==> config.mk <==
export PLATFORM = ihp-sg13g2
export DESIGN_NAME = uart_tx_frame
export DESIGN_NICKNAME = d
export VERILOG_FILES = /design/src/rtl/uart_tx_frame.sv
export SDC_FILE = /design/constraint.sdc
export NUM_CORES = 1
export LEC_CHECK = 0
export BUFFER_PORTS_ARGS = -buffer_cell sg13g2_buf_2
export CAP_MARGIN = 20
export CORE_ASPECT_RATIO = 1.4
export CORE_MARGIN = 24
export CORE_UTILIZATION = 54
export CTS_CLUSTER_SIZE = 7
export DETAILED_ROUTE_END_ITERATION = 8
export PLACE_DENSITY = 0.86
export SLEW_MARGIN = 20
export SYNTH_ARGS = -nofsm -noshare
export SYNTH_HDL_FRONTEND = slang
export SYNTH_SLANG_ARGS = --single-unit
export TNS_END_PERCENT = 50
==> constraint.sdc <==
create_clock -name clk -period 1.35 [get_ports clk]
set_clock_uncertainty 0.05 [all_clocks]
set_input_delay 0.135 -clock clk [delete_from_list [all_inputs] [get_ports clk]]
set_output_delay 0.135 -clock clk [all_outputs]
set_load 0.1 [all_outputs]
==> src/rtl/uart_tx_frame.sv <==
// ---------------------------------------------------------------------------
// uart_tx_frame
//
// Parametrised UART transmitter with configurable payload width, parity mode
// and stop-bit count. It also drives an RS-485 transceiver enable (dir) that
// stays high for a programmable number of bit times after the last stop bit.
// A word offered during that hold window starts the next frame immediately,
// with no idle gap and no low glitch on dir.
//
// Ports
//   clk      in   system clock
//   rst      in   synchronous active-high reset (abandons any frame)
//   valid    in   producer has a word on pi_data
//   pi_data  in   word to send, LSB first (DATA_BITS wide)
//   ready    out  block accepts a word this cycle (IDLE or HOLD)
//   tx       out  serial line, idle high
//   dir      out  transceiver driver enable, high while driving
//   tx_done  out  one-cycle pulse coincident with the last stop-bit cycle
//
// Every output comes straight from a flop.
// ---------------------------------------------------------------------------
module uart_tx_frame #(
  parameter int CLK_FREQ  = 50000000,
  parameter int BAUD      = 9600,
  parameter int DATA_BITS = 8,
  parameter int PARITY    = 0,   // 0 none, 1 even, 2 odd
  parameter int STOP_BITS = 1,
  parameter int DIR_HOLD  = 1    // bit times dir stays high after the frame
) (
  input  logic                 clk,
  input  logic                 rst,
  input  logic                 valid,
  input  logic [DATA_BITS-1:0] pi_data,
  output logic                 ready,
  output logic                 tx,
  output logic                 dir,
  output logic                 tx_done
);

  localparam int CLKS_PER_BIT = CLK_FREQ / BAUD;
  localparam int CNT_W        = (CLKS_PER_BIT > 2) ? $clog2(CLKS_PER_BIT) : 1;

  localparam logic [CNT_W-1:0] CNT_LAST  = CNT_W'(CLKS_PER_BIT - 1);
  localparam logic [CNT_W-1:0] CNT_ONE   = CNT_W'(1);
  localparam logic [3:0]       DATA_LAST = 4'(DATA_BITS - 1);
  localparam logic [3:0]       STOP_LAST = 4'(STOP_BITS - 1);
  localparam logic [3:0]       HOLD_LAST = 4'((DIR_HOLD > 0) ? DIR_HOLD - 1 : 0);

  localparam logic [2:0] S_IDLE  = 3'd0;
  localparam logic [2:0] S_START = 3'd1;
  localparam logic [2:0] S_DATA  = 3'd2;
  localparam logic [2:0] S_PAR   = 3'd3;
  localparam logic [2:0] S_STOP  = 3'd4;
  localparam logic [2:0] S_HOLD  = 3'd5;

  // Reject illegal configurations while elaborating.
  generate
    if (DATA_BITS < 5 || DATA_BITS > 9) begin : g_bad_data_bits
      $error("uart_tx_frame: DATA_BITS must be in 5..9");
    end
    if (PARITY < 0 || PARITY > 2) begin : g_bad_parity
      $error("uart_tx_frame: PARITY must be 0, 1 or 2");
    end
    if (STOP_BITS < 1 || STOP_BITS > 2) begin : g_bad_stop_bits
      $error("uart_tx_frame: STOP_BITS must be 1 or 2");
    end
    if (DIR_HOLD < 0 || DIR_HOLD > 3) begin : g_bad_dir_hold
      $error("uart_tx_frame: DIR_HOLD must be in 0..3");
    end
    if (CLKS_PER_BIT < 2) begin : g_bad_clks_per_bit
      $error("uart_tx_frame: CLK_FREQ/BAUD must be at least 2");
    end
  endgenerate

  logic [2:0]           state_reg, state_next;
  logic [CNT_W-1:0]     cnt_reg, cnt_next;
  logic [3:0]           idx_reg, idx_next;     // data bit / stop bit / hold bit index
  logic [DATA_BITS-1:0] sr_reg, sr_next;       // payload shift register
  logic                 par_reg, par_next;
  logic                 tx_reg, tx_next;
  logic                 dir_reg, dir_next;
  logic                 ready_reg, ready_next;
  logic                 done_reg, done_next;

  logic accept;
  logic bit_end;
  logic word_parity;

  assign accept  = valid && ready_reg;
  assign bit_end = (cnt_reg == '0);
  // Even parity bit makes the total count of ones even; odd inverts it.
  assign word_parity = (PARITY == 2) ? ~(^pi_data) : (^pi_data);

  always_comb begin
    state_next = state_reg;
    cnt_next   = bit_end ? CNT_LAST : cnt_reg - 1'b1;
    idx_next   = idx_reg;
    sr_next    = sr_reg;
    par_next   = par_reg;
    tx_next    = tx_reg;
    dir_next   = dir_reg;
    ready_next = ready_reg;
    done_next  = 1'b0;

    case (state_reg)
      S_IDLE: begin
        cnt_next   = CNT_LAST;
        tx_next    = 1'b1;
        dir_next   = 1'b0;
        ready_next = 1'b1;
        if (accept) begin
          state_next = S_START;
          sr_next    = pi_data;
          par_next   = word_parity;
          tx_next    = 1'b0;
          dir_next   = 1'b1;
          ready_next = 1'b0;
        end
      end

      S_START: begin
        if (bit_end) begin
          state_next = S_DATA;
          idx_next   = '0;
          tx_next    = sr_reg[0];
        end
      end

      S_DATA: begin
        if (bit_end) begin
          if (idx_reg == DATA_LAST) begin
            idx_next = '0;
            if (PARITY != 0) begin
              state_next = S_PAR;
              tx_next    = par_reg;
            end else begin
              state_next = S_STOP;
              tx_next    = 1'b1;
            end
          end else begin
            // tx takes the next bit while the register shifts toward it.
            idx_next = idx_reg + 4'd1;
            sr_next  = {1'b0, sr_reg[DATA_BITS-1:1]};
            tx_next  = sr_reg[1];
          end
        end
      end

      S_PAR: begin
        if (bit_end) begin
          state_next = S_STOP;
          idx_next   = '0;
          tx_next    = 1'b1;
        end
      end

      S_STOP: begin
        // Registered pulse: raise it one cycle early so it lands on the
        // final stop-bit cycle.
        done_next = (idx_reg == STOP_LAST) && (cnt_reg == CNT_ONE);
        if (bit_end) begin
          if (idx_reg == STOP_LAST) begin
            idx_next   = '0;
            ready_next = 1'b1;
            if (DIR_HOLD == 0) begin
              state_next = S_IDLE;
              dir_next   = 1'b0;
            end else begin
              state_next = S_HOLD;
            end
          end else begin
            idx_next = idx_reg + 4'd1;
          end
        end
      end

      S_HOLD: begin
        if (accept) begin
          // Next frame starts at once; dir is already high and stays high.
          state_next = S_START;
          cnt_next   = CNT_LAST;
          sr_next    = pi_data;
          par_next   = word_parity;
          tx_next    = 1'b0;
          ready_next = 1'b0;
        end else if (bit_end) begin
          if (idx_reg == HOLD_LAST) begin
            state_next = S_IDLE;
            dir_next   = 1'b0;
          end else begin
            idx_next = idx_reg + 4'd1;
          end
        end
      end

      default: begin
        state_next = S_IDLE;
        tx_next    = 1'b1;
        dir_next   = 1'b0;
        ready_next = 1'b0;
      end
    endcase
  end

  always_ff @(posedge clk) begin
    if (rst) begin
      state_reg <= S_IDLE;
      cnt_reg   <= '0;
      idx_reg   <= '0;
      sr_reg    <= '0;
      par_reg   <= 1'b0;
      tx_reg    <= 1'b1;
      dir_reg   <= 1'b0;
      ready_reg <= 1'b0;
      done_reg  <= 1'b0;
    end else begin
      state_reg <= state_next;
      cnt_reg   <= cnt_next;
      idx_reg   <= idx_next;
      sr_reg    <= sr_next;
      par_reg   <= par_next;
      tx_reg    <= tx_next;
      dir_reg   <= dir_next;
      ready_reg <= ready_next;
      done_reg  <= done_next;
    end
  end

  assign ready   = ready_reg;
  assign tx      = tx_reg;
  assign dir     = dir_reg;
  assign tx_done = done_reg;

endmodule

==> ihp-sg13g2_excerpts/config.mk <==
# Excerpt of ihp-sg13g2/config.mk
# The design's config.mk overrides what is set with ?=.
export DONT_USE_CELLS += \
sg13g2_lgcp_1 \
sg13g2_sighold \
sg13g2_slgcp_1 \
sg13g2_dfrbp_2
export IO_PLACER_V ?= Metal2
export IO_PLACER_H ?= Metal3
export MIN_ROUTING_LAYER    ?= Metal2
export MAX_ROUTING_LAYER    ?= Metal5
==> ihp-sg13g2_excerpts/tech.lef <==
# Excerpt of ihp-sg13g2/lef/sg13g2_tech.lef
LAYER Metal2
  TYPE ROUTING ;
  DIRECTION VERTICAL ;
  PITCH 0.48 ;
  WIDTH 0.20 ;
END Metal2
LAYER Metal3
  TYPE ROUTING ;
  DIRECTION HORIZONTAL ;
  PITCH 0.42 ;
  WIDTH 0.20 ;
END Metal3
LAYER Metal4
  TYPE ROUTING ;
  DIRECTION VERTICAL ;
  PITCH 0.48 ;
  WIDTH 0.20 ;
END Metal4
LAYER Metal5
  TYPE ROUTING ;
  DIRECTION HORIZONTAL ;
  PITCH 0.42 ;
  WIDTH 0.20 ;
END Metal5
# Excerpt of ihp-sg13g2/lef/sg13g2_stdcell.lef
SITE CoreSite
  CLASS CORE ;
  SIZE 0.48 BY 3.78 ;
END CoreSite
==> ihp-sg13g2_excerpts/setRC.tcl <==
# Excerpt of ihp-sg13g2/setRC.tcl
# Resistance in kohm and capacitance in pF, per um of wire. Final timing uses extracted values instead.
set_layer_rc -layer Metal2 -resistance 2.53519E-03 -capacitance 1.69121E-04
set_layer_rc -layer Metal3 -resistance 1.54329E-03 -capacitance 1.82832E-04
set_layer_rc -layer Metal4 -resistance 6.31424E-04 -capacitance 1.66454E-04
set_layer_rc -layer Metal5 -resistance 6.84051E-04 -capacitance 8.57431E-05
set_wire_rc -signal -resistance 2.07259E-03 -capacitance 1.73072E-04
set_wire_rc -clock -resistance 2.48603E-03 -capacitance 1.44812E-04
==> ihp-sg13g2_excerpts/cells.lib <==
/* Parts of the Liberty data used for synthesis and timing (excerpt, values as in the source).
   Cells: for some kinds of gate, the type with the most instances after synthesis of the first run.
   It also covers part of the worst setup path after synthesis of the first run. Some of that path's
   arcs have their delay table, with only the index points near the path's slews and loads. The
   other tables are samples, cut to their first index points. Everything else is left out. */
/* ihp-sg13g2/lib/sg13g2_stdcell_typ_1p20V_25C.lib */
library (sg13g2_stdcell_typ_1p20V_25C) {
  delay_model : table_lookup;
  capacitive_load_unit (1,pf);
  leakage_power_unit : "1pW";
  time_unit : "1ns";
  voltage_unit : "1V";
  input_threshold_pct_fall : 50;
  input_threshold_pct_rise : 50;
  nom_temperature : 25;
  nom_voltage : 1.2;
  output_threshold_pct_fall : 50;
  output_threshold_pct_rise : 50;
  slew_lower_threshold_pct_fall : 20;
  slew_lower_threshold_pct_rise : 20;
  slew_upper_threshold_pct_fall : 80;
  slew_upper_threshold_pct_rise : 80;
  operating_conditions (sg13g2_stdcell_typ_1p20V_25C) {
    process : 1;
    temperature : 25;
    voltage : 1.2;
  }
  lu_table_template (TIMING_DELAY_7x7ds1) {
    variable_1 : input_net_transition;
    variable_2 : total_output_net_capacitance;
  }
  power_lut_template (passive_POWER_7x1ds1) {
    variable_1 : input_transition_time;
  }
  cell (sg13g2_a21oi_1) {
    area : 9.072;
    cell_leakage_power : 114.477;
    pin (Y) {
      direction : "output";
      function : "!((A1*A2)+B1)";
      max_capacitance : 0.3;
      timing () {
        related_pin : "A2";
        timing_sense : negative_unate;
        timing_type : combinational;
        cell_rise (TIMING_DELAY_7x7ds1) {
          index_1 ("0.0186, 0.0966");
          index_2 ("0.001, 0.0234");
          values ( \
            "0.0549455, 0.186451", \
            "0.0831245, 0.219637" \
          );
        }
      }
    }
    pin (A1) {
      direction : "input";
      capacitance : 0.00301392;
    }
    pin (A2) {
      direction : "input";
      capacitance : 0.00304949;
    }
    pin (B1) {
      direction : "input";
      capacitance : 0.00287829;
    }
  }
  cell (sg13g2_and2_1) {
    area : 9.072;
    pin (X) {
      direction : "output";
      function : "(A*B)";
      max_capacitance : 0.3;
      timing () {
        related_pin : "A";
        timing_sense : positive_unate;
        timing_type : combinational;
        cell_fall (TIMING_DELAY_7x7ds1) {
          index_1 ("0.3294, 0.6408");
          index_2 ("0.001, 0.0234");
          values ( \
            "0.140165, 0.202738", \
            "0.17905, 0.249424" \
          );
        }
      }
    }
    pin (A) {
      direction : "input";
      capacitance : 0.00254256;
    }
    pin (B) {
      direction : "input";
      capacitance : 0.00253612;
    }
  }
  cell (sg13g2_buf_1) {
    area : 7.2576;
    pin (X) {
      direction : "output";
      function : "A";
      max_capacitance : 0.3;
      timing () {
        related_pin : "A";
        timing_sense : positive_unate;
        timing_type : combinational;
        cell_fall (TIMING_DELAY_7x7ds1) {
          index_1 ("0.0186, 0.0966");
          index_2 ("0.0234, 0.039");
          values ( \
            "0.107891, 0.142774", \
            "0.142136, 0.177085" \
          );
        }
      }
    }
    pin (A) {
      direction : "input";
      capacitance : 0.00226339;
    }
  }
  cell (sg13g2_dfrbpq_1) {
    area : 48.9888;
    cell_leakage_power : 510.516;
    pin (Q) {
      direction : "output";
      function : "IQ";
      max_capacitance : 0.3;
      timing () {
        related_pin : "CLK";
        timing_sense : non_unate;
        timing_type : rising_edge;
        cell_fall (TIMING_DELAY_7x7ds1) {
          index_1 ("0.0186, 0.0966");
          index_2 ("0.0648, 0.108, 0.18, 0.3");
          values ( \
            "0.300859, 0.396453, 0.555453, 0.820278", \
            "0.338701, 0.434144, 0.593605, 0.857955" \
          );
        }
      }
    }
    pin (CLK) {
      direction : "input";
      capacitance : 0.00276968;
      internal_power () {
        rise_power (passive_POWER_7x1ds1) {
          index_1 ("0.0186, 0.0966");
          values ( \
            "0.0110468, 0.0106605" \
          );
        }
      }
    }
    pin (D) {
      direction : "input";
      capacitance : 0.00141962;
    }
    pin (RESET_B) {
      direction : "input";
      capacitance : 0.00508666;
    }
    ff (IQ,IQN) {
      clear : "RESET_B'";
      clocked_on : "CLK";
      next_state : "D";
    }
  }
  cell (sg13g2_nand4_1) {
    area : 10.8864;
    pin (Y) {
      direction : "output";
      function : "!(A*B*C*D)";
      max_capacitance : 0.3;
      timing () {
        related_pin : "C";
        timing_sense : negative_unate;
        timing_type : combinational;
        cell_fall (TIMING_DELAY_7x7ds1) {
          index_1 ("0.0186, 0.0966, 0.174");
          index_2 ("0.001, 0.0234");
          values ( \
            "0.0791897, 0.257114", \
            "0.10484, 0.287102", \
            "0.122763, 0.31317" \
          );
        }
      }
    }
    pin (A) {
      direction : "input";
      capacitance : 0.00287103;
    }
    pin (B) {
      direction : "input";
      capacitance : 0.00301034;
    }
    pin (C) {
      direction : "input";
      capacitance : 0.00302907;
    }
    pin (D) {
      direction : "input";
      capacitance : 0.00299934;
    }
  }
  cell (sg13g2_nor3_1) {
    area : 9.072;
    cell_leakage_power : 95.0841;
    pin (Y) {
      direction : "output";
      function : "!(A+B+C)";
      max_capacitance : 0.3;
    }
    pin (A) {
      direction : "input";
      capacitance : 0.00301098;
    }
    pin (B) {
      direction : "input";
      capacitance : 0.00302226;
    }
    pin (C) {
      direction : "input";
      capacitance : 0.00289876;
    }
  }
  cell (sg13g2_o21ai_1) {
    area : 9.072;
    cell_leakage_power : 126.64;
    pin (Y) {
      direction : "output";
      function : "!((A1+A2)*B1)";
      max_capacitance : 0.3;
      timing () {
        related_pin : "A1";
        timing_sense : negative_unate;
        timing_type : combinational;
        cell_rise (TIMING_DELAY_7x7ds1) {
          index_1 ("0.0186, 0.0966");
          index_2 ("0.001, 0.0234, 0.039");
          values ( \
            "0.0668415, 0.223627, 0.330984", \
            "0.0953483, 0.256032, 0.363672" \
          );
        }
      }
    }
    pin (A1) {
      direction : "input";
      capacitance : 0.00337155;
    }
    pin (A2) {
      direction : "input";
      capacitance : 0.0033406;
    }
    pin (B1) {
      direction : "input";
      capacitance : 0.00320963;
    }
  }
  cell (sg13g2_or4_1) {
    area : 14.5152;
    pin (X) {
      direction : "output";
      function : "(A+B+C+D)";
      max_capacitance : 0.3;
      timing () {
        related_pin : "D";
        timing_sense : positive_unate;
        timing_type : combinational;
        cell_fall (TIMING_DELAY_7x7ds1) {
          index_1 ("0.174, 0.3294, 0.6408");
          index_2 ("0.001, 0.0234");
          values ( \
            "0.190548, 0.278023", \
            "0.228767, 0.317814", \
            "0.28448, 0.377771" \
          );
        }
      }
    }
    pin (A) {
      direction : "input";
      capacitance : 0.00258785;
    }
    pin (B) {
      direction : "input";
      capacitance : 0.00249715;
    }
    pin (C) {
      direction : "input";
      capacitance : 0.00246439;
    }
    pin (D) {
      direction : "input";
      capacitance : 0.00238229;
    }
  }
}
======== Word-level counts from Yosys, hierarchy flattened ========
Index checks and enable logic that the tools add are counted.
word-level totals
  input port bits ......................... 11
  output and inout port bits .............. 4
  word-level logic and storage cells ...... 97
  register bits after elaboration ......... 32
operators by class
  reductions and logical operators ........ 18
  bitwise operators ....................... 3
  eq/ne operators ......................... 24
  add/sub/neg operators ................... 2
  multiplexer cells ....................... 42
operators by type and width
  kind                     count
  $mux W4                  8
  $mux W3                  10
  $mux W13                 2
  $ne A2 B2 Y1 const B     13
  $pmux W13 S2             1
  $mux W8                  3
  $pmux W3 S6              1
  $pmux W4 S4              1
  $pmux W8 S2              1
  $eq A13 B1 Y1 const B    1
  $logic_not A13 Y1        1
  $sub A13 B1 Y13 const B  1
  $mux W1                  12
  $reduce_and A4 Y1        3
  $reduce_and A9 Y1        1
  $reduce_and A7 Y1        1
  $eq A3 B2 Y1 const B     2
  $eq A3 B3 Y1 const B     2
  $ne A3 B3 Y1 const B     2
  $pmux W1 S6              1
  $reduce_or A2 Y1         3
  $reduce_and A5 Y1        1
  $add A4 B1 Y4 const B    1
  $eq A4 B3 Y1 const B     1
  other kinds (12)         16

======== Longest topological paths before layout ========
Gate-level depths: netlist of the first run.
  depth in word-level cells ............... 5
  mapped depth ............................ 7
  gate-level depth less buffers ........... 5

======== Worst setup path after synthesis of the first run ========
OpenSTA, ideal clock, no wires.
  kind .................................... flip-flop to flip-flop
  start point ............................. register ready_reg (netlist: ready)
  end point ............................... register idx_reg[1]
  data arrival time ....................... 1.303 ns
  data required time ...................... 1.174 ns
  stages on the path, launching flop included .. 7
  setup slack ............................. -0.129 ns
  buffers on the path ..................... 1
  cell sequence ........................... dfrbpq_1 > and2_1 > buf_1 > o21ai_1 > nand4_1 > or4_1 > a21oi_1
on the way
  cells in the longest elaborated chain, start to end .. 3
RTL lines
  what                         RTL line  text
  start, declared              82        logic ready_reg, ready_next;
  start signal, assigned       224       ready_reg <= ready_next;
  $logic_and A1 B1 Y1          89        assign accept = valid && ready_reg;
  $ne A2 B2 Y1 (no line)       --
  $reduce_and A7 Y1 (no line)  --
  end signal, assigned         219       idx_reg <= idx_next;
  end, declared                77        logic [3:0] idx_reg, idx_next;
Every way passes these cells.
A chain may end at the register's enable or synchronous reset.

======== Worst setup path in the final report of the first run ========
  start point ............................. register cnt_reg[4]
  end point ............................... register state_reg[0]
on the way
  cells in the longest elaborated chain, start to end .. 3
RTL lines
  what                                                           RTL line  text
  start, declared                                                76        logic [CNT_W-1:0] cnt_reg, cnt_next;
  start signal, assigned                                         218       cnt_reg <= cnt_next;
  $logic_not A13 Y1 *                                            90        assign bit_end = (cnt_reg == '0);
  $ne A3 B3 Y1 (no line) / $ne A2 B2 Y1 (equally long branches)  --
  $reduce_and A9 Y1 (no line) *                                  --
  end signal, assigned                                           217       state_reg <= state_next;
  end, declared                                                  75        logic [2:0] state_reg, state_next;
Mark *: on every way between the ends. The rest lies on a longest branch, timed or not.

======== Cells and area after synthesis of the first run, for the excerpt's cell types ========
cells by type
  library cell      count  area of all instances (sq um)
  a21oi_1           35     317.5
  dfrbpq_1          32     1,567.6
  nor3_1            21     190.5
  o21ai_1           18     163.3
  buf_1             12     87.1
  nand4_1           6      65.3
  or4_1             4      58.1
  and2_1            3      27.2
  other types (20)  90     967.0
  all cells         221    3,443.7

======== Slew, load and delay along the worst setup path after synthesis of the first run ========
OpenSTA, ideal clock, no wires.
start of the path
  kind .................................... flip-flop to flip-flop
  clock arrival at the launching flip-flop .. 0.0000 ns
arc by arc
  library cell  pins      edge in and out  input transition (ns)  load capacitance (pF)  arc delay (ns)
  dfrbpq_1      CLK to Q  rise to fall     0.0000                 0.1138                 0.4002
  and2_1        A to X    fall to fall     0.3486                 0.0022                 0.1460
  buf_1         A to X    fall to fall     0.0306                 0.0270                 0.1213
  o21ai_1       A1 to Y   fall to rise     0.0907                 0.0031                 0.1085
  nand4_1       C to Y    rise to fall     0.0740                 0.0192                 0.2444
  or4_1         D to X    fall to fall     0.2419                 0.0030                 0.2151
  a21oi_1       A2 to Y   fall to rise     0.0456                 0.0014                 0.0671
end of the path
  data arrival time ....................... 1.3027 ns
  data required time ...................... 1.1736 ns
  setup slack ............................. -0.1291 ns

==> impl_metrics.env, run 1 <==
export IMPL_outcome="finished clean"
export IMPL_leakage_nw=141
export IMPL_cts_sinks=32
export IMPL_syn_area_per_cell_um2=15.6
export IMPL_post_route_cells_drive_above_1_share_pct=12.1
export IMPL_synth_mux_area_share_pct=4.22
export IMPL_largest_register_ffs=13
export IMPL_gp_congestion=0.460
export IMPL_synth_compound_area_share_pct=17.3
export IMPL_final_cell_mix="a21oi_1 (35), tiehi (32), dfrbpq_1 (30)"
export IMPL_start_kind="flop"
export IMPL_clkSlewWorstSetupHoldPaths_ns=0.04
export IMPL_dr_pass1_iters=4
export IMPL_cts_tree="done"
export IMPL_arrival_ns=1.37
export IMPL_synth_comb_area_leader="simple AND/OR/NAND/NOR gates"
export IMPL_ys_seq_area_share_pct=45.5
export IMPL_synth_xor_area_share_pct=2.95
export IMPL_vias=1849
export IMPL_slew_headroom_pct=88.5
export IMPL_drc=0
export IMPL_gr_max_usage_layer="Metal2"
export IMPL_grt_pass1_vias=1698
export IMPL_netlist_area_um2=3440
export IMPL_slowest_delay_ns=0.20
export IMPL_hpwl_mm=4.63
export IMPL_ys_ff_latch=32
export IMPL_drtIter0Drc=158
export IMPL_period_minus_slack_ns=1.31
export IMPL_worst_pin_slew_ns=0.287
export IMPL_antennaDiodeCount=0
export IMPL_area_delta_synth_final_pct=19.4
export IMPL_grtUsagemetal4_pct=0.583
export IMPL_die_area_um2=16500
export IMPL_finalMaxSlewViolations=0
export IMPL_drv_fanout=0
export IMPL_portBuffers=14
export IMPL_grt_pass1_wl_mm=10.0
export IMPL_clock_latency_ns=0.23
export IMPL_power_total_mw=2.92
export IMPL_overflow=0
export IMPL_max_cap_violations=0
export IMPL_timing_final_hold_violations=0
export IMPL_cts_htree_levels=3
export IMPL_num_fill_cells=315
export IMPL_grt_antenna_before_repair=0
export IMPL_grt_start_max_net_pins=9
export IMPL_ys_warn_count=1
export IMPL_fmax_mhz=761
export IMPL_min_path_type="in2reg"
export IMPL_yosys_area_share_simple_pct=25.7
export IMPL_grt_use_total_pct=5.47
export IMPL_peakVddDrop_mv=12.2
export IMPL_place_area_um2=3880
export IMPL_cts_buffers=9
export IMPL_crit_fanout=4
export IMPL_initial_core_util_pct=56.5
export IMPL_setup_tns_ns=0
export IMPL_slowest_stage="dfrbpq_1"
export IMPL_setup_viol=0
export IMPL_root_buffer="buf_4"
export IMPL_wl_per_cell_um=20.8
export IMPL_ctsLongestPathBuffers=2
export IMPL_final_antenna_net_count=0
export IMPL_wirelength_mm=6.21
export IMPL_die_x_um=115
export IMPL_tap_cells=0
export IMPL_fin_area_um2=4110
export IMPL_nNetsFinal=305
export IMPL_vias_per_cell=6.20
export IMPL_synth_cell_types=28
export IMPL_grt_util_metal3_pct=7.05
export IMPL_power_density_nw_per_um2=709
export IMPL_coreArea_um2=6100
export IMPL_path_class="reg2reg"
export IMPL_crit_chain="nor4_2 -> buf_2 -> nand4_1 -> o21ai_1 -> buf_1 -> a21o_1 -> nand3_1"
export IMPL_fp_dieH_um=142
export IMPL_syn_inst=221
export IMPL_cp_end_kind="flop"
export IMPL_use_metal2_pct=15.6
export IMPL_io_pin_count=15
export IMPL_row_count=24
export IMPL_cp_required_ns=1.41
export IMPL_final_common_cell="a21oi_1"
export IMPL_fin_crit_sh_pct=97.3
[critical path, delay by kind of cell, from the launching register on]
kind                   cells  cell delay [ns]
AO/OA/AOI/OAI              2             0.27
buffers and inverters      2             0.24
flip-flops                 1             0.20
AND/OR/NAND/NOR            3             0.44
[metal layers]
| layer | vias to the layer above | wire, µm |
|---|---|---|
| Metal1 | 945 | - |
| Metal2 | 794 | 3310 |
| Metal3 | 110 | 2330 |
| Metal4 | 0 | 574 |
| Metal5 | - | 0 |
[synthesized netlist by cell type]
cell,instances,area (µm²)
a221oi_1,2,29.0
dfrbpq_1,32,1570
or2_1,3,27.2
a21oi_1,35,318
buf_1,12,87.1
o21ai_1,18,163
nand2_1,14,102
inv_1,6,32.7
nand4_1,6,65.3
xor2_1,4,58.1
a21o_1,5,63.5
tiehi,1,7.26
buf_8,1,23.6
and2_1,3,27.2
or4_1,4,58.1
nor2_1,13,94.3
nand3_1,8,72.6
mux2_1,8,145
a22oi_1,2,21.7
nand3b_1,1,12.7
or3_1,1,12.7
and4_1,2,29.0
nor4_1,5,54.4
xnor2_1,3,43.5
nand2b_1,1,9.07
nor4_2,3,65.3
nor2b_1,7,63.5
nor3_1,21,191
[stage by stage]
stage / hold WS, ns / worst slack [ns] / utilization (%) / std cells
after floorplan: 0.191 / -0.0525 / - / 252
final: 0.0306 / 0.0358 / 67.4 / 298
after global routing: 0.0263 / -0.00927 / 67.4 / 298
after detailed placement: 0.248 / 0.0523 / 63.7 / 278
after global placement: 0.245 / 0.0638 / 63.7 / 278
after CTS: 0.00431 / 0.0431 / 66.5 / 293
[worst paths after layout]
kind / startpoint / to / slack [ns] / cells past startpoint
setup / recovery: cnt_reg[4] / state_reg[0] / 0.04 / 7
hold / removal: pi_data[7] / sr_reg[7] / 0.03 / 3
setup reg to reg: cnt_reg[4] / state_reg[0] / 0.04 / 7
hold reg to reg: sr_reg[7] / sr_reg[7] / 0.26 / 2
[cells by family after synthesis]
| family | count (synthesis) |
|---|---|
| and+or+nand+nor | 92 |
| AOI/OAI and AO/OA | 62 |
| xor gates and xnor gates | 7 |
| buffers and inverters | 19 |
| muxes | 8 |
| other | 1 |
| DFF | 32 |
[power breakdown]
group          internal (mW)  switching (mW)
registers               1.48          0.0941
logic                  0.303           0.505
clock network          0.293           0.240
[timing repair]
| item | CTS | global route |
|---|---|---|
| endpoints found under the hold margin | 0 | 1 |
| hold buffers | 0 | 1 |
| setup buffers | 0 | 4 |
| gates resized for setup | 0 | 4 |
| setup endpoints to repair | 0 | 8 |
[area by class of cell]
cell class                 instances  area (µm²)  area share (%)
inverter                           6        32.7           0.794
timing repair buffer              44         370            9.00
clock buffer                      15         174            4.24
multi-input combinational        169        1730            42.1
tie                               32         232            5.65
sequential                        32        1570            38.2
Note: power is estimated with default switching activity, not from simulation.
==> inputs of run 2 (changes only) <==
Settings changed: PLACE_DENSITY 0.86 to 0.83.
Clock period 1.35 ns to 1.51 ns, I/O delays scaled along.
==> run 2 against run 1 <==
Compared with the run above:
- die area unchanged
- power shrank 13%
- cell count down 4.0%
- largest cell class unchanged
- sequential cell count did not move
- critical endpoint is now idx_reg[2]
- core utilization down 1.9 points
==> impl_metrics.env, run 2 (synthesis results as in run 1) <==
export IMPL_path_delay_family="simple AND/OR/NAND/NOR gates"
export IMPL_drc=0
export IMPL_final_common_cell="a21oi_1"
export IMPL_drv_fanout=0
export IMPL_overflow=0
export IMPL_die_x_um=115
export IMPL_intPower_mw=1.80
export IMPL_slowest_stage="and4_2"
export IMPL_grt_pass1_vias=1689
export IMPL_period_minus_slack_ns=1.39
export IMPL_crit_fanout=7
export IMPL_cts_htree_levels=3
export IMPL_worst_r2r_endpoint="idx_reg[2]"
export IMPL_dr_pass1_iters=4
export IMPL_r2r_setup_slack_ns=0.12
export IMPL_clkSlewWorstSetupHoldPaths_ns=0.04
export IMPL_setup_viol=0
export IMPL_pwr_share_seq_pct=55.7
export IMPL_coreArea_um2=6100
export IMPL_rr_startpoint="cnt_reg[0]"
export IMPL_wirelength_mm=6.19
export IMPL_antennaDiodeCount=0
export IMPL_slowest_delay_ns=0.28
export IMPL_final_antenna_net_count=0
export IMPL_hp_start="pi_data[7]"
export IMPL_finalMaxSlewViolations=0
export IMPL_slew_headroom_pct=88.1
export IMPL_fin_crit_sh_pct=92.2
export IMPL_clkPwrFrac_pct=16.1
export IMPL_grt_use_total_pct=5.52
export IMPL_dp_cells=277
export IMPL_hpwl_mm=4.79
export IMPL_timing_final_hold_violations=0
export IMPL_num_fill_cells=312
export IMPL_gp_congestion=0.475
export IMPL_worst_r2r_path_depth=6
export IMPL_min_path_cells=3
export IMPL_hold_buffers=0
export IMPL_rsz0062_at_grt="no"
export IMPL_max_cap_violations=0
export IMPL_peakVddDrop_mv=3.81
export IMPL_tap_cells=0
export IMPL_largest_register_ffs=13
export IMPL_fmax_mhz=718
export IMPL_fp_dieH_um=142
export IMPL_grt_start_max_net_pins=9
export IMPL_post_place_ws_ns=0.111
export IMPL_outcome="finished clean"
export IMPL_cts_buffers=9
export IMPL_ctsLongestPathBuffers=2
export IMPL_crit_chain="nor4_2 -> and4_2 -> nand4_1 -> buf_1 -> or4_1 -> a21oi_1"
export IMPL_cts_tree="done"
export IMPL_min_path_type="in2reg"
export IMPL_hold_worst_slack_ns=0.0655
export IMPL_path_class="reg2reg"
export IMPL_root_buffer="buf_4"
export IMPL_drtIter0Drc=128
export IMPL_p_comb_share_pct=28.3
export IMPL_clock_latency_ns=0.22
export IMPL_fin_ws_ns=0.118
export IMPL_vias=1796
export IMPL_nNetsFinal=299
export IMPL_area_delta_synth_final_pct=16.0
export IMPL_leakage_nw=149
export IMPL_wl_per_cell_um=21.6
export IMPL_critical_path_buf_inv_count=1
export IMPL_arrival_ns=1.44
export IMPL_cts_sinks=32
export IMPL_io_pin_count=15
export IMPL_hold_path_end="sr_reg[7]"
export IMPL_setup_tns_ns=0
export IMPL_grt_antenna_before_repair=0
export IMPL_final_cells=286
export IMPL_switching_share_pct=28.8
export IMPL_die_area_um2=16500
export IMPL_final_cell_mix="a21oi_1 (35), dfrbpq_1 (32), tiehi (32)"
export IMPL_switchingPower_mw=0.729
export IMPL_start_kind="flop"
export IMPL_initial_core_util_pct=56.5
export IMPL_worst_pin_slew_ns=0.298
export IMPL_power_density_nw_per_um2=634
export IMPL_row_count=24
export IMPL_cp_end_kind="flop"
export IMPL_portBuffers=14
export IMPL_cp_required_ns=1.56
export IMPL_vias_per_cell=6.28
export IMPL_grt_pass1_wl_mm=10.1
export IMPL_post_route_cells_drive_above_1_share_pct=9.79
## run 2: cell count changes in the layout (fill, tap and decap cells not counted), moves of 2 or more
cell      change
buf_2         -4
dfrbpq_2      -2
buf_1         -6
dfrbpq_1      +2
## run 2: what timing repair did
item,in CTS,in global routing
gates resized for setup,0,1
endpoints found under the hold margin,0,0
setup endpoints to repair,0,2
setup buffers,0,0
## run 2: through the flow
step | total power [mW] | utilization (%) | instance area, µm²
after floorplan | 1.93 | - | 3670
after global placement | 2.10 | 63.3 | 3860
after detailed placement | 2.13 | 63.3 | 3860
after CTS | 2.54 | 65.5 | 3990
after global routing | 2.67 | 65.5 | 3990
final | 2.53 | 65.5 | 3990
## run 2: how the worst max path moves through the flow
stage,endpoint,startpoint,cells after the start
after floorplan,idx_reg[1],ready,6
after global placement,idx_reg[1],cnt_reg[0],6
after detailed placement,idx_reg[2],cnt_reg[0],6
after CTS,idx_reg[2],cnt_reg[0],6
after global routing,idx_reg[1],cnt_reg[0],6
final,idx_reg[2],cnt_reg[0],6
## run 2: final cells by class
cell class                      count  area [µm²]  share of cell area (%)
Timing Repair Buffer               38         303                    7.59
Inverter                            6        32.7                   0.818
Clock buffer                        9         131                    3.27
Sequential cell                    32        1570                    39.3
Multi-Input combinational cell    169        1730                    43.3
Tie cell                           32         232                    5.82
## run 2: metal layers
layer	part of all wire (%)	routed length, µm	track usage, %	up-vias
Metal4	6.9	424	0	2
Metal3	40	2450	7.01	76
Metal5	0.13	8	0	-
Metal1	-	-	-	927
Metal2	53	3300	16.4	791
## run 2: power groups by stage
stage          combinational (mW)  sequential (mW)  clock, mW
2_1_floorplan               0.472             1.46          0
3_3_place_gp                0.687             1.41          0
3_5_place_dp                0.704             1.42          0
4_1_cts                     0.710             1.41      0.423
5_1_grt                     0.789             1.42      0.459
6_report                    0.716             1.41      0.407
## run 2: tightest hold or removal path, stage by stage
cell     delay, ns
buf_2         0.06
nand2_1       0.03
a21oi_1       0.06
==> inputs of run 3 (changes only) <==
Settings changed: CORE_UTILIZATION 54 to 35, PLACE_DENSITY 0.83 to 0.61.
==> run 3 against run 2 <==
Compared with the run above:
- critical path depth is the same
- maximum frequency down 0.78%
- wire length up 3.2%
- clock power rose by 2%
- die area rose by 32%
- via count is 3.5% lower
- core utilization fell by 23 points
- combinational power rose by 3%
- critical endpoint unchanged
==> impl_metrics.env, run 3 (synthesis results as in run 1) <==
export IMPL_path_class="reg2reg"
export IMPL_drv_fanout=0
export IMPL_grt_use_total_pct=4.24
export IMPL_fin_crit_sh_pct=92.9
export IMPL_tap_cells=0
export IMPL_min_path_cells=3
export IMPL_peakVddDrop_mv=10.7
export IMPL_power_density_nw_per_um2=634
export IMPL_switchingPower_mw=0.736
export IMPL_wirelength_mm=6.38
export IMPL_largest_register_ffs=13
export IMPL_hpwl_mm=4.85
export IMPL_place_area_um2=3870
export IMPL_leakage_nw=350
export IMPL_clock_latency_ns=0.22
export IMPL_drtIter0Drc=77
export IMPL_drc=0
export IMPL_io_pin_count=15
export IMPL_portBuffers=14
export IMPL_grt_pass1_vias=1740
export IMPL_fmax_mhz=713
export IMPL_clkPwrFrac_pct=16.3
export IMPL_cts_htree_levels=3
export IMPL_path_delay_family="simple AND/OR/NAND/NOR gates"
export IMPL_final_cell_mix="a21oi_1 (35), dfrbpq_1 (32), tiehi (32)"
export IMPL_cts_sinks=32
export IMPL_coreArea_um2=9470
export IMPL_crit_chain="nor4_2 -> and4_2 -> nand4_1 -> buf_2 -> or4_1 -> a21oi_1"
export IMPL_worst_r2r_path_depth=6
export IMPL_utilization_pct=42.4
export IMPL_hold_buffers=0
export IMPL_crit_fanout=7
export IMPL_intPower_mw=1.81
export IMPL_row_count=30
export IMPL_worst_pin_slew_ns=0.305
export IMPL_outcome="finished clean"
export IMPL_root_buffer="buf_4"
export IMPL_min_path_type="in2reg"
export IMPL_final_cells=288
export IMPL_critical_path_buf_inv_count=1
export IMPL_dp_cells=278
export IMPL_crit_cells=6
export IMPL_grt_start_max_net_pins=9
export IMPL_hp_start="pi_data[7]"
export IMPL_gp_congestion=0.490
export IMPL_register_area_um2=1570
export IMPL_final_antenna_net_count=0
export IMPL_fin_area_um2=4010
export IMPL_grt_pass1_wl_mm=10.3
export IMPL_cp_end_kind="flop"
export IMPL_post_route_cells_drive_above_1_share_pct=10.8
export IMPL_multi_input_area_um2=1730
export IMPL_slew_headroom_pct=87.8
export IMPL_antennaDiodeCount=0
export IMPL_final_common_cell="a21oi_1"
export IMPL_finalMaxSlewViolations=0
export IMPL_arrival_ns=1.45
export IMPL_max_cap_violations=0
export IMPL_rr_startpoint="cnt_reg[0]"
export IMPL_clkSlewWorstSetupHoldPaths_ns=0.04
export IMPL_die_x_um=132
export IMPL_vias_per_cell=6.02
export IMPL_setup_worst_path_start="cnt_reg[0]"
export IMPL_fp_dieH_um=165
export IMPL_grt_antenna_before_repair=0
export IMPL_die_area_um2=21800
export IMPL_slowest_delay_ns=0.27
export IMPL_cts_buffers=9
export IMPL_initial_core_util_pct=36.4
export IMPL_setup_viol=0
export IMPL_p_comb_share_pct=28.8
export IMPL_slowest_stage="and4_2"
export IMPL_switching_share_pct=28.9
export IMPL_num_fill_cells=607
export IMPL_vias=1733
export IMPL_overflow=0
export IMPL_pwr_share_seq_pct=54.9
export IMPL_wl_per_cell_um=22.2
export IMPL_area_delta_synth_final_pct=16.5
export IMPL_cts_tree="done"
export IMPL_period_minus_slack_ns=1.40
export IMPL_cp_required_ns=1.56
export IMPL_nNetsFinal=301
export IMPL_ctsLongestPathBuffers=2
export IMPL_dr_pass1_iters=4
export IMPL_start_kind="flop"
export IMPL_timing_final_hold_violations=0
## run 3: cell types whose count changed in the layout (fill, tap and decap cells not counted), sizes merged
cell	before	now
buf	47	49
## run 3: final timing paths
| path | endpoint | slack [ns] |
|---|---|---|
| hold reg to reg | sr_reg[7] | 0.26 |
| setup / recovery | idx_reg[2] | 0.11 |
| hold / removal | sr_reg[7] | 0.05 |
| setup reg to reg | idx_reg[2] | 0.11 |
## run 3: per-layer routing
metal | GRT usage (%) | wire length [µm] | part of all wire, %
Metal5 | 0 | 0 | 0
Metal4 | 0 | 63 | 0.99
Metal3 | 6.52 | 2840 | 44
Metal2 | 11.0 | 3490 | 55
## run 3: stage by stage
| stage | power, mW | hold WS [ns] | TNS (ns) | worst slack (ns) |
|---|---|---|---|---|
| final | 2.55 | 0.0517 | 0 | 0.107 |
| after global routing | 2.69 | 0.0419 | -0.000325 | -0.000325 |
| after CTS | 2.54 | 0.0452 | 0 | 0.0630 |
| after detailed placement | 2.12 | 0.250 | 0 | 0.0724 |
| after global placement | 2.12 | 0.244 | 0 | 0.135 |
| after floorplan | 1.93 | 0.207 | 0 | 0.0309 |
## run 3: area by class of cell
class,count,area share [%]
clock buffers,9,3.25
repair buffers,40,8.05
multi-input cells,169,43.0
inverters,6,0.814
tie cells,32,5.79
flip-flops and latches,32,39.1
## run 3: power groups by stage
stage / logic, mW / registers, mW / clock network, mW
after global routing: 0.813 / 1.41 / 0.469
after floorplan: 0.472 / 1.46 / 0
after detailed placement: 0.714 / 1.41 / 0
after global placement: 0.713 / 1.41 / 0
final: 0.734 / 1.40 / 0.415
after CTS: 0.718 / 1.40 / 0.429
## run 3: worst reg2reg max path: stages, from the launching register on
cell and delay, ns:
dfrbpq_1 0.23, nor4_2 0.19, and4_2 0.27, nand4_1 0.15, buf_2 0.15, or4_1 0.17, a21oi_1 0.07
## run 3: repair_timing
item / 4_1_cts / 5_1_grt
setup endpoints to repair: 0 / 5
setup buffers: 0 / 1
gates resized for setup: 0 / 3
